### src/rtl/shift_register_pkg.sv
// Shared encodings for the universal shift register: operation modes and burst FSM states.
package shift_register_pkg;

    typedef enum logic [2:0] {
        MODE_HOLD  = 3'b000,
        MODE_SHL   = 3'b001,
        MODE_SHR   = 3'b010,
        MODE_ROL   = 3'b011,
        MODE_ROR   = 3'b100,
        MODE_ASR   = 3'b101,
        MODE_LOAD  = 3'b110,
        MODE_CLEAR = 3'b111
    } mode_e;

    typedef enum logic {
        ST_IDLE = 1'b0,
        ST_RUN  = 1'b1
    } state_e;

endpackage

### src/rtl/shift_register_burst_ctrl.sv
// Burst sequencer: latches mode/count on start, strobes op_en once per enabled cycle, pulses done.
module shift_register_burst_ctrl
    import shift_register_pkg::*;
#(
    parameter int unsigned CNT_W = 6
) (
    input  logic             clk,
    input  logic             rst,
    input  logic             clken,
    input  mode_e            mode,
    input  logic             start,
    input  logic [CNT_W-1:0] count,
    output mode_e            eff_mode,
    output logic             op_en,
    output logic             busy,
    output logic             done
);

    state_e           state_q, state_d;
    mode_e            mode_q, mode_d;
    logic [CNT_W-1:0] remaining_q, remaining_d;
    logic             done_q, done_d;

    always_comb begin
        state_d     = state_q;
        mode_d      = mode_q;
        remaining_d = remaining_q;
        done_d      = 1'b0;
        op_en       = 1'b0;
        eff_mode    = (state_q == ST_RUN) ? mode_q : mode;
        if (clken) begin
            case (state_q)
                ST_IDLE: begin
                    if (start) begin
                        mode_d = mode;
                        if (count != '0) begin
                            state_d     = ST_RUN;
                            remaining_d = count;
                        end else begin
                            done_d = 1'b1;
                        end
                    end else begin
                        op_en = 1'b1;
                    end
                end
                ST_RUN: begin
                    // mode, start and count are ignored while a burst runs
                    op_en       = 1'b1;
                    remaining_d = remaining_q - CNT_W'(1);
                    if (remaining_q == CNT_W'(1)) begin
                        state_d = ST_IDLE;
                        done_d  = 1'b1;
                    end
                end
                default: state_d = ST_IDLE;
            endcase
        end
    end

    always_ff @(posedge clk) begin
        if (rst) begin
            state_q     <= ST_IDLE;
            mode_q      <= MODE_HOLD;
            remaining_q <= '0;
            done_q      <= 1'b0;
        end else begin
            state_q     <= state_d;
            mode_q      <= mode_d;
            remaining_q <= remaining_d;
            done_q      <= done_d;
        end
    end

    assign busy = (state_q == ST_RUN);
    assign done = done_q;

endmodule

### src/rtl/shift_register_universal.sv
// Universal shift register: shift/rotate/ASR/load/clear, continuous or as a counted burst.
module shift_register_universal
    import shift_register_pkg::*;
#(
    parameter int unsigned      WIDTH   = 32,
    parameter int unsigned      CNT_W   = 6,
    parameter logic [WIDTH-1:0] RST_VAL = {WIDTH{1'b0}}
) (
    input  logic             clk,
    input  logic             rst,
    input  logic             clken,
    input  logic [2:0]       mode,
    input  logic             start,
    input  logic [CNT_W-1:0] count,
    input  logic             SI_L,
    input  logic             SI_R,
    input  logic [WIDTH-1:0] PI,
    output logic [WIDTH-1:0] PO,
    output logic             SO_L,
    output logic             SO_R,
    output logic             busy,
    output logic             done
);

    logic [WIDTH-1:0] r_q, r_d;
    mode_e            eff_mode;
    logic             op_en;

    shift_register_burst_ctrl #(
        .CNT_W(CNT_W)
    ) u_ctrl (
        .clk      (clk),
        .rst      (rst),
        .clken    (clken),
        .mode     (mode_e'(mode)),
        .start    (start),
        .count    (count),
        .eff_mode (eff_mode),
        .op_en    (op_en),
        .busy     (busy),
        .done     (done)
    );

    // Each arm references only the input it consumes, so unused X inputs stay out of PO
    always_comb begin
        r_d = r_q;
        if (op_en) begin
            case (eff_mode)
                MODE_HOLD:  r_d = r_q;
                MODE_SHL:   r_d = {r_q[WIDTH-2:0], SI_L};
                MODE_SHR:   r_d = {SI_R, r_q[WIDTH-1:1]};
                MODE_ROL:   r_d = {r_q[WIDTH-2:0], r_q[WIDTH-1]};
                MODE_ROR:   r_d = {r_q[0], r_q[WIDTH-1:1]};
                MODE_ASR:   r_d = {r_q[WIDTH-1], r_q[WIDTH-1:1]};
                MODE_LOAD:  r_d = PI;
                MODE_CLEAR: r_d = '0;
                default:    r_d = r_q;
            endcase
        end
    end

    always_ff @(posedge clk) begin
        if (rst) begin
            r_q <= RST_VAL;
        end else begin
            r_q <= r_d;
        end
    end

    assign PO   = r_q;
    assign SO_L = r_q[WIDTH-1];
    assign SO_R = r_q[0];

endmodule

### config.mk
export PLATFORM = asap7
export DESIGN_NAME = shift_register_universal
export DESIGN_NICKNAME = d
export VERILOG_FILES = /design/src/rtl/shift_register_pkg.sv /design/src/rtl/shift_register_burst_ctrl.sv /design/src/rtl/shift_register_universal.sv
export SDC_FILE = /design/constraint.sdc
export NUM_CORES = 1
export LEC_CHECK = 0
export ABC_AREA = 1
export BUFFER_PORTS_ARGS = -buffer_cell BUFx2_ASAP7_75t_R
export CAP_MARGIN = 20
export CORE_AREA = 2 2 10.4 14.8
export CORNER = WC
export DETAILED_ROUTE_END_ITERATION = 6
export DIE_AREA = 0 0 12.4 16.8
export GPL_TIMING_DRIVEN = 1
export PLACE_DENSITY = 0.64
export SKIP_LAST_GASP = 1
export SYNTH_ARGS = -nofsm -noshare
export SYNTH_HDL_FRONTEND = slang
export SYNTH_SLANG_ARGS = --single-unit
### constraint.sdc
# times in ps, capacitances in fF
create_clock -name clk -period 780 [get_ports clk]
set_clock_uncertainty 5 [all_clocks]
set_input_delay 39 -clock clk [delete_from_list [all_inputs] [get_ports clk]]
set_output_delay 39 -clock clk [all_outputs]
set_load 5 [all_outputs]
==> reports/metrics.yaml, run 1 <==
vias_per_cell: 6.03
floorplan.initialDensity_pct: 44.8
yosys.area_share.simple_pct: 22.2
post_cts_resized: 0
worst-slew-pin-transition_ps: 247
yosys.area_share.adder_pct: 0
p_leak_nw: 633
fin_util_pct: 53.0
p_clk_share_pct: 21.7
drt_iter0_markers: 51
crit_arrival_ps: 645
clk_latency_ps: 81
numPortBuffers: 82
timing.final.crit_share_pct: 75.4
drc_errors: 0
slew_viol_final: 0
gp_congestion: 0.554
rsz0062_at_grt: "false"
max-vdd-ir-drop_uv: 996
hold_path.class: "in -> reg"
wl_per_cell_um: 1.73
critPathMaxFanout: 36
drt_wl_total_um: 1020
die-height_um: 16.8
yosysWarnings: 1
dr.pass1.iters: 3
fillers: 609
hold_viol: 0
synth_compound_area_share_pct: 38.5
cp-start-kind: "register"
grt_pass1_wl_um: 1670
hp-start: "mode[1]"
status: "finished clean"
rr_endpoint: "PO[0]"
critPathKind: "reg -> reg"
maxCapViolCount: 0
hpwl_um: 806
whs_path_depth: 2
fmaxAchievable_ghz: 1.70
synthDistinctLibCells: 27
antennaDiodeCount: 0
r2r-start: "u_ctrl.busy"
overflow: 0
comb_power_share_pct: 35.5
clockBufferDepth: 2
hold_buffers: 10
vias: 3542
p_int_uw: 90.9
synth_xor_area_share_pct: 0.347
drtAntennaViolNets: 0
synth_comb_area_leader: "compound AO/OA/AOI/OAI gates"
crit_required_ps: 837
h-tree-depth: 2
end_kind: "register"
r2r_cells: 7
die_w_um: 12.4
fin_tns_setup_ps: 0
seqPwrFrac_pct: 42.8
cts.clk_slew.worst_paths_ps: 36
track_usage_pct: 6.06
cts.sinks: 43
startpoint: "u_ctrl.busy"
grt_start_max_net_pins: 40
ys_ff_latch: 43
period_minus_slack_ps: 588
pin_count: 83
layout.cells.non_filler: 587
cts_setup_buffers: 0
synth_area_um2: 46.3
grt_pass1_vias: 3472
die_area_um2: 208
holdWs_ps: 4.22
power_switching_uw: 53.0
core_area_um2: 103
synth_ff_type: "DFFHQNx1"
r2r_slack_ps: 192
avgSynthCellArea_um2: 0.111
ys_seq_area_share_pct: 27.1
cts_buffers: 5
final-setup-viol-count: 0
hold_end: "u_ctrl.mode_q[1]"
root_buffer: "BUFx4"
placed_cells: 570
syn_nets: 463
cts_tree: "done"
switching_share_pct: 36.7
syn2layout_area_growth_pct: 18.4
slew-limit-headroom_pct: 22.9
num_rows: 46
synth_cells: 416
async_reset_ff_share_pct: 0
layout-drive-gt1-share_pct: 26.1
nets: 542
p_total_uw: 145
cellPowerDensity_nw_per_um2: 2640
==> per-stage QoR <==
| stage | worst slack (ps) | cell area (um^2) |
|---|---|---|
| 2_1_floorplan | 352 | 46.3 |
| 6_report | 192 | 54.8 |
| 3_3_place_gp | 206 | 53.2 |
| 4_1_cts | 197 | 54.8 |
| 3_5_place_dp | 199 | 53.2 |
| 5_1_grt | 170 | 54.8 |
==> worst max-delay path: stages, from the launching register on <==
cell and delay (ps):
DFFHQNx1 162, BUFx2 92, AND2x2 47, NOR2x1 20
OAI21x1 21, BUFx2 119, NOR3x1 66, AOI21x1 25
==> cells in the mapped netlist, types with 2 or more instances <==
| cell type | count | area (um^2) |
|---|---|---|
| OA211x2 | 3 | 0.350 |
| AOI21x1 | 76 | 8.86 |
| INVx1 | 72 | 3.15 |
| BUFx6f | 3 | 0.437 |
| OR4x1 | 2 | 0.204 |
| NAND3x1 | 3 | 0.481 |
| OA21x2 | 8 | 0.816 |
| OAI21x1 | 34 | 3.97 |
| BUFx2 | 16 | 1.17 |
| AND2x2 | 6 | 0.525 |
| NOR2x2 | 2 | 0.292 |
| DFFHQNx1 | 43 | 12.5 |
| AO21x1 | 38 | 3.32 |
| AOI211x1 | 2 | 0.350 |
| BUFx3 | 7 | 0.612 |
| NAND2x1 | 42 | 3.67 |
| NOR2x1 | 47 | 4.11 |
| NOR3x1 | 3 | 0.481 |
==> cell usage in the layout (no fill, tap or decap), types with 2 or more instances in the layout <==
master and count:
INVx1 72, OA21x2 8, BUFx4 5, DFFHQNx1 43
OA211x2 3, BUFx2 97, NOR2x1 47, NOR3x1 3
NAND2x1 42, AOI21x1 76, OAI21x1 34, NOR2x2 2
AOI211x1 2, AND2x2 6, NAND3x1 3, OR4x1 2
AO21x1 38
==> cell families after synthesis <==
kind of cell,after synthesis
AO/OA/AOI/OAI,162
AND/OR/NAND/NOR,110
buffers and inverters,100
flip-flops,43
XOR/XNOR,1
==> state kept, by name, indices dropped and copies added (netlist names) <==
name and cells:
u_ctrl.remaining_q 6, u_ctrl.done 1, PO 32, u_ctrl.busy 1, u_ctrl.mode_q 3
==> worst max-delay path by stage <==
stage              to  slack [ps]  depth (start not counted)
6_report        PO[0]         192                          7
5_1_grt         PO[0]         170                          7
4_1_cts        PO[30]         197                          7
3_5_place_dp    PO[0]         199                          7
3_3_place_gp    PO[0]         206                          7
2_1_floorplan   PO[0]         352                          8
==> layer usage <==
layer | wire length (um) | up-vias | global-route usage (%)
M5 | 47 | 0 | 1.90
M7 | 0 | - | 0
M3 | 505 | 168 | 12.7
M2 | 364 | 1845 | 12.1
M4 | 96 | 43 | 2.73
M6 | 0 | 0 | 0
M1 | - | 1486 | -
==> power by group through the flow <==
stage	Combinational, mW	Sequential [mW]	Clock [mW]
global route	0.0544	0.0622	0.0333
finish	0.0514	0.0619	0.0314
CTS	0.0520	0.0619	0.0319
global placement	0.0509	0.0639	0
detailed placement	0.0512	0.0640	0
floorplan	0.0419	0.0631	0
==> cell type report <==
cell class / instances / area [um^2] / area share [%]
Multi-Input combinational cell: 273 / 28.2 / 51.5
Sequential cell: 43 / 12.5 / 22.9
Timing Repair Buffer: 98 / 7.22 / 13.2
Inverter: 74 / 3.28 / 5.99
Tap cell: 92 / 2.68 / 4.90
Clock buffer: 7 / 0.831 / 1.52
No activity file was read; power rests on OpenSTA's default activity.
==> inputs of run 2 (changes only) <==
--- a/config.mk
+++ b/config.mk
@@ -5,15 +5,15 @@
 export SDC_FILE = /design/constraint.sdc
 export NUM_CORES = 1
 export LEC_CHECK = 0
-export ABC_AREA = 1
+export ABC_AREA = 0
 export BUFFER_PORTS_ARGS = -buffer_cell BUFx2_ASAP7_75t_R
 export CAP_MARGIN = 20
-export CORE_AREA = 2 2 10.4 14.8
+export CORE_AREA = 2 2 10.1 14.2
 export CORNER = WC
 export DETAILED_ROUTE_END_ITERATION = 6
-export DIE_AREA = 0 0 12.4 16.8
+export DIE_AREA = 0 0 12.1 16.2
 export GPL_TIMING_DRIVEN = 1
-export PLACE_DENSITY = 0.64
+export PLACE_DENSITY = 0.67
 export SKIP_LAST_GASP = 1
 export SYNTH_ARGS = -nofsm -noshare
 export SYNTH_HDL_FRONTEND = slang
==> constraint.sdc (replaced) <==
# times in ps, capacitances in fF
create_clock -name clk -period 517 [get_ports clk]
set_clock_uncertainty 5 [all_clocks]
set_input_delay 25.85 -clock clk [delete_from_list [all_inputs] [get_ports clk]]
set_output_delay 25.85 -clock clk [all_outputs]
set_load 5 [all_outputs]
==> reports/metrics.yaml, run 2 <==
final_common_cell: "BUFx2"
holdWs_ps: 1.27  # -2.95 ps
gp_congestion: 0.548  # -1.2%
synthDistinctLibCells: 32  # +19%
clockBufferDepth: 2  # unchanged
maxCapViolCount: 0  # unchanged
drt_wl_total_um: 974  # -4.0%
max-vdd-ir-drop_uv: 1190  # +20%
p_leak_nw: 555  # -12%
synthTopCellsByArea: "DFFHQNx1, AOI211x1, OA211x2, AOI21x1, NOR2x1"
hpwl_um: 762  # -5.5%
avgSynthCellArea_um2: 0.128  # +15%
cts.clk_slew.worst_paths_ps: 38  # +2 ps
cts_buffers: 5  # unchanged
synth_compound_area_share_pct: 41.5  # +3.0 points
grt_start_max_net_pins: 37  # -7.5%
syn_nets: 378  # -18%
cts.sinks: 43  # unchanged
die_w_um: 12.1  # -2.4%
cts_setup_buffers: 0  # unchanged
slowest_delay_ps: 101  # -61 ps
startpoint: "u_ctrl.busy"
drtAntennaViolNets: 0  # unchanged
slew-limit-headroom_pct: 33.3  # +10 points
pin_count: 83  # unchanged
vias: 3222  # -9.0%
rsz0062_at_grt: "false"
antennaDiodeCount: 0  # unchanged
r2r_cells: 6  # -1
root_buffer: "BUFx4"
core_area_um2: 95.6  # -7.5%
yosysMostFrequentCell: "DFFHQNx1"
h-tree-depth: 2  # unchanged
critPathKind: "reg -> reg"
yosys.area_share.adder_pct: 0  # unchanged
crit_buf_inv: 1  # -1
worst_path_most_repeated_cell: "OA211x2"
cts_tree: "done"
ys_seq_area_share_pct: 29.7  # +2.6 points
ys_ff_latch: 43  # unchanged
numPortBuffers: 82  # unchanged
die_area_um2: 196  # -5.9%
cp-start-kind: "register"
floorplan.initialDensity_pct: 44.2  # -0.62 points
crit_required_ps: 567  # -270 ps
die-height_um: 16.2  # -3.6%
synth_top_area_share_pct: 29.7  # +2.6 points
post_cts_resized: 0  # unchanged
crit_arrival_ps: 541  # -104 ps
grt_pass1_wl_um: 1580  # -5.3%
r2r-start: "u_ctrl.busy"
rr_endpoint: "PO[4]"
layout_common_cells: "BUFx2, DFFHQNx1, INVx1"
period_minus_slack_ps: 491  # -96.9 ps
fmaxAchievable_ghz: 2.04  # +20%
status: "finished clean"
async_reset_ff_share_pct: 0  # unchanged
dr.pass1.iters: 2  # -1
largest_reg_flops: 32  # unchanged
clk_latency_ps: 81  # about the same
synthTopCellsByCount: "DFFHQNx1, INVx1, NOR2x1"
hold_path.class: "in -> reg"
cp_top_family: "compound AO/OA/AOI/OAI gates"
final-setup-viol-count: 0  # unchanged
yosysWarnings: 1  # unchanged
drc_errors: 0  # unchanged
cellPowerDensity_nw_per_um2: 4200  # +59%
wl_per_cell_um: 1.98  # +14%
fin_tns_setup_ps: 0  # unchanged
layout-drive-gt1-share_pct: 40.7  # +15 points
drt_iter0_markers: 107  # +110%
num_rows: 44  # -4.3%
syn2layout_area_growth_pct: 18.7
overflow: 0  # unchanged
yosys.area_share.simple_pct: 17.3  # -4.9 points
vias_per_cell: 6.54  # +8.3%
synth_comb_area_leader: "compound AO/OA/AOI/OAI gates"
track_usage_pct: 6.03  # -0.035 points
critPathMaxFanout: 30  # -17%
cp.depth: 6  # -1
worst-slew-pin-transition_ps: 214  # -33.1 ps
crit_chain: "BUFx2, NAND2x1, AO22x2, OA211x2, OA211x2, AOI211x1"
synth_cells: 331  # -20%
grt_pass1_vias: 3141  # -9.5%
endpoint: "PO[4]"
slew_viol_final: 0  # unchanged
synth_area_um2: 42.2  # -8.7%
hold_viol: 0  # unchanged
synth_ff_type: "DFFHQNx1"
cp_slowest_cell: "OA211x2"
end_kind: "register"
synth_top_cell_by_area: "DFFHQNx1"
nets: 452  # -17%
r2r_slack_ps: 26  # -166 ps
synth_xor_area_share_pct: 0  # -0.35 points
timing.final.crit_share_pct: 95.0  # +20 points
run 2: cell types whose count changed in the layout (fill, tap and decap cells not counted), sizes merged, moves of 5 or more:
| cell | change |
|---|---|
| NOR2 | -12 |
| AO21 | -29 |
| AND3 | +7 |
| INV | -32 |
| AOI21 | -41 |
| OAI21 | -30 |
| OA211 | +33 |
| NAND2 | -27 |
| OR3 | +5 |
| AOI211 | +28 |
run 2: what timing repair did:
| item | in CTS | in global routing |
|---|---|---|
| setup endpoints to repair | 0 | 0 |
| hold endpoints to repair | 8 | 1 |
| hold buffers | 8 | 1 |
run 2: metal layers:
metal	wire (um)	up-vias	track usage, %
M3	513	147	13.4
M5	46	0	2.05
M1	-	1309	-
M2	342	1718	11.2
M6	0	0	0
M7	0	-	0
M4	72	48	2.37
run 2: stage by stage:
stage	utilization, %	instance area [um^2]	power, mW	setup WS, ps	instances
after floorplan	-	42.2	0.153	113	331
after global placement	50.9	48.7	0.166	44.9	477
after detailed placement	50.9	48.7	0.166	38.8	477
after CTS	52.4	50.1	0.212	29.2	492
after global routing	52.5	50.2	0.218	6.67	493
final	52.5	50.2	0.211	25.8	493
run 2: final cells by class:
| class | count | area [um^2] |
|---|---|---|
| Clock buffer | 7 | 0.831 |
| Fill cell | 552 | 45.4 |
| Inverter | 42 | 1.88 |
| Multi-Input combinational cell | 213 | 24.9 |
| Sequential cell | 43 | 12.5 |
| Tap cell | 88 | 2.57 |
| Timing Repair Buffer | 100 | 7.48 |
run 2: cells by family (layout without fill, tap and decap cells):
logic type | count (synthesis) | after routing
AO/OA/AOI/OAI | 133 | 133
flip-flops | 43 | 43
buffers and inverters | 75 | 149
AND/OR/NAND/NOR | 80 | 80
run 2: worst register-to-register path, stage delays in order (launching register included):
cell and delay (ps):
DFFHQNx1 99, BUFx2 64, NAND2x1 36, AO22x2 50, OA211x2 102, OA211x2 85
AOI211x1 24
run 2: worst min-delay path by stage:
stage,to,start,cells after the start
3_5_place_dp,u_ctrl.remaining_q[5],count[5],3
2_1_floorplan,u_ctrl.remaining_q[0],count[0],2
5_1_grt,PO[20],PI[20],4
4_1_cts,u_ctrl.remaining_q[1],count[1],4
6_report,PO[25],PI[25],4
3_3_place_gp,u_ctrl.remaining_q[5],count[5],3
run 2: report_power, final:
group	switching (mW)	leakage, nW	total, mW	internal [mW]
logic	0.0395	423	0.0685	0.0286
clock network	0.0241	14.4	0.0469	0.0228
registers	0.00859	117	0.0952	0.0865
==> inputs of run 3 (changes only) <==
--- a/config.mk
+++ b/config.mk
@@ -14,6 +14,7 @@
 export DIE_AREA = 0 0 12.1 16.2
 export GPL_TIMING_DRIVEN = 1
 export PLACE_DENSITY = 0.67
+export REMOVE_ABC_BUFFERS = 1
 export SKIP_LAST_GASP = 1
 export SYNTH_ARGS = -nofsm -noshare
 export SYNTH_HDL_FRONTEND = slang
==> reports/metrics.yaml, run 3 (same netlist as run 2, synthesis figures left out) <==
status: "finished clean"
p_leak_nw: 580  # +4.5%
fmaxAchievable_ghz: 2.00  # -1.9%
cts_tree: "done"
crit_chain: "BUFx3, NAND2x1, AO22x2, OA211x2, OA211x2, AOI211x1"
clk_latency_ps: 84  # +3 ps
grt_start_max_net_pins: 37  # unchanged
hpwl_um: 744  # -2.4%
clockBufferDepth: 2  # unchanged
layout_common_cells: "BUFx2, DFFHQNx1, INVx1"
drtAntennaViolNets: 0  # unchanged
hold_path.class: "in -> reg"
h-tree-depth: 2  # unchanged
drt_iter0_markers: 97  # -9.3%
die_w_um: 12.1  # unchanged
cts_buffers: 5  # unchanged
crit_buf_inv: 1  # unchanged
dr.pass1.iters: 2  # unchanged
overflow: 0  # unchanged
final_cell_area_um2: 52.1  # +4.0%
grt_pass1_wl_um: 1590  # +0.44%
cp_top_family: "compound AO/OA/AOI/OAI gates"
cp-start-kind: "register"
floorplan.initialDensity_pct: 44.2  # unchanged
track_usage_pct: 5.97  # -0.054 points
vias: 3322  # +3.1%
regArea_um2: 12.5  # unchanged
drt_wl_total_um: 977  # +0.31%
largest_reg_flops: 32  # unchanged
cellPowerDensity_nw_per_um2: 4130  # -1.7%
core_area_um2: 95.6  # unchanged
die_area_um2: 196  # unchanged
cts.clk_slew.worst_paths_ps: 41  # +2 ps
vias_per_cell: 6.38  # -2.4%
syn2layout_area_growth_pct: 23.4
worst_path_most_repeated_cell: "OA211x2"
crit_arrival_ps: 553  # +13 ps
root_buffer: "BUFx4"
cp_slowest_cell: "OA211x2"
wl_per_cell_um: 1.88  # -5.1%
gp_congestion: 0.517  # -5.7%
slew-limit-headroom_pct: 31.8  # -1.4 points
fillers: 577  # +4.5%
final-setup-viol-count: 0  # unchanged
slowest_delay_ps: 102  # about the same
critPathMaxFanout: 30  # unchanged
maxCapViolCount: 0  # unchanged
post_cts_resized: 0  # unchanged
hold_viol: 0  # unchanged
slew_viol_final: 0  # unchanged
numPortBuffers: 82  # unchanged
pin_count: 83  # unchanged
antennaDiodeCount: 0  # unchanged
multi_input_area_um2: 24.9  # unchanged
end_kind: "register"
nets: 479  # +6.0%
rsz0062_at_grt: "false"
drc_errors: 0  # unchanged
fin_tns_setup_ps: 0  # unchanged
final_common_cell: "BUFx2"
layout-drive-gt1-share_pct: 44.6  # +3.8 points
critPathKind: "reg -> reg"
cts.sinks: 43  # unchanged
worst-slew-pin-transition_ps: 218  # +4.62 ps
period_minus_slack_ps: 501  # +9.66 ps
die-height_um: 16.2  # unchanged
grt_pass1_vias: 3237  # +3.1%
crit_required_ps: 570  # +3 ps
dpl_cell_area_um2: 48.6  # -0.24%
cts_setup_buffers: 0  # unchanged
max-vdd-ir-drop_uv: 1380  # +16%
timing.final.crit_share_pct: 96.9  # +1.9 points
num_rows: 44  # unchanged
-- run 3: cell types whose count changed in the layout (fill, tap and decap cells not counted), sizes merged --
cell  before  now
BUF      107  133
INV       42   44
-- run 3: worst register-to-register path, stage delays in order (launching register included) --
cell      delay (ps)
DFFHQNx1          96
BUFx3             71
NAND2x1           42
AO22x2            51
OA211x2          102
OA211x2           83
AOI211x1          25
-- run 3: power breakdown --
group	leakage (nW)	switching [mW]	internal, mW
clock	15.3	0.0276	0.0217
combinational	447	0.0400	0.0306
sequential	117	0.00844	0.0863
total	580	0.0761	0.139
-- run 3: layout make-up --
| cell class | count | share of cell area, % |
|---|---|---|
| clock buffer | 6 | 1.37 |
| clock inverter | 2 | 0.336 |
| inverter | 42 | 3.61 |
| multi-input combinational | 213 | 47.7 |
| sequential | 43 | 24.0 |
| tap | 88 | 4.92 |
| timing repair buffer | 127 | 18.0 |
-- run 3: repair_timing --
item,CTS,global route
setup endpoints to repair,0,0
hold endpoints to repair,33,4
hold buffers,33,4
-- run 3: metal layers --
| metal | vias to the layer above | wire, um | GRT usage [%] |
|---|---|---|---|
| M7 | - | 0 | 0 |
| M6 | 0 | 0 | 0 |
| M5 | 0 | 42 | 2.03 |
| M4 | 44 | 69 | 1.88 |
| M3 | 165 | 484 | 12.3 |
| M2 | 1749 | 381 | 12.6 |
| M1 | 1364 | - | - |
-- run 3: final timing paths --
check | start | endpoint | slack, ps | cells past startpoint
max | u_ctrl.busy | PO[24] | 16 | 6
min | rst | PO[31] | 1 | 3
max reg2reg | u_ctrl.busy | PO[24] | 16 | 6
min reg2reg | u_ctrl.remaining_q[5] | u_ctrl.remaining_q[5] | 87 | 1
-- run 3: through the flow --
| stage | utilization (%) | worst slack, ps | power, mW | std cells | hold slack, ps |
|---|---|---|---|---|---|
| after CTS | 54.2 | 18.8 | 0.216 | 517 | 0.282 |
| final | 54.5 | 16.1 | 0.215 | 521 | 1.33 |
| after global routing | 54.5 | 0.884 | 0.223 | 521 | 0.0181 |
| after floorplan | - | -184 | 0.146 | 298 | 12.2 |
| after global placement | 50.8 | 35.3 | 0.165 | 476 | 75.1 |
| after detailed placement | 50.8 | 27.3 | 0.166 | 476 | 75.4 |
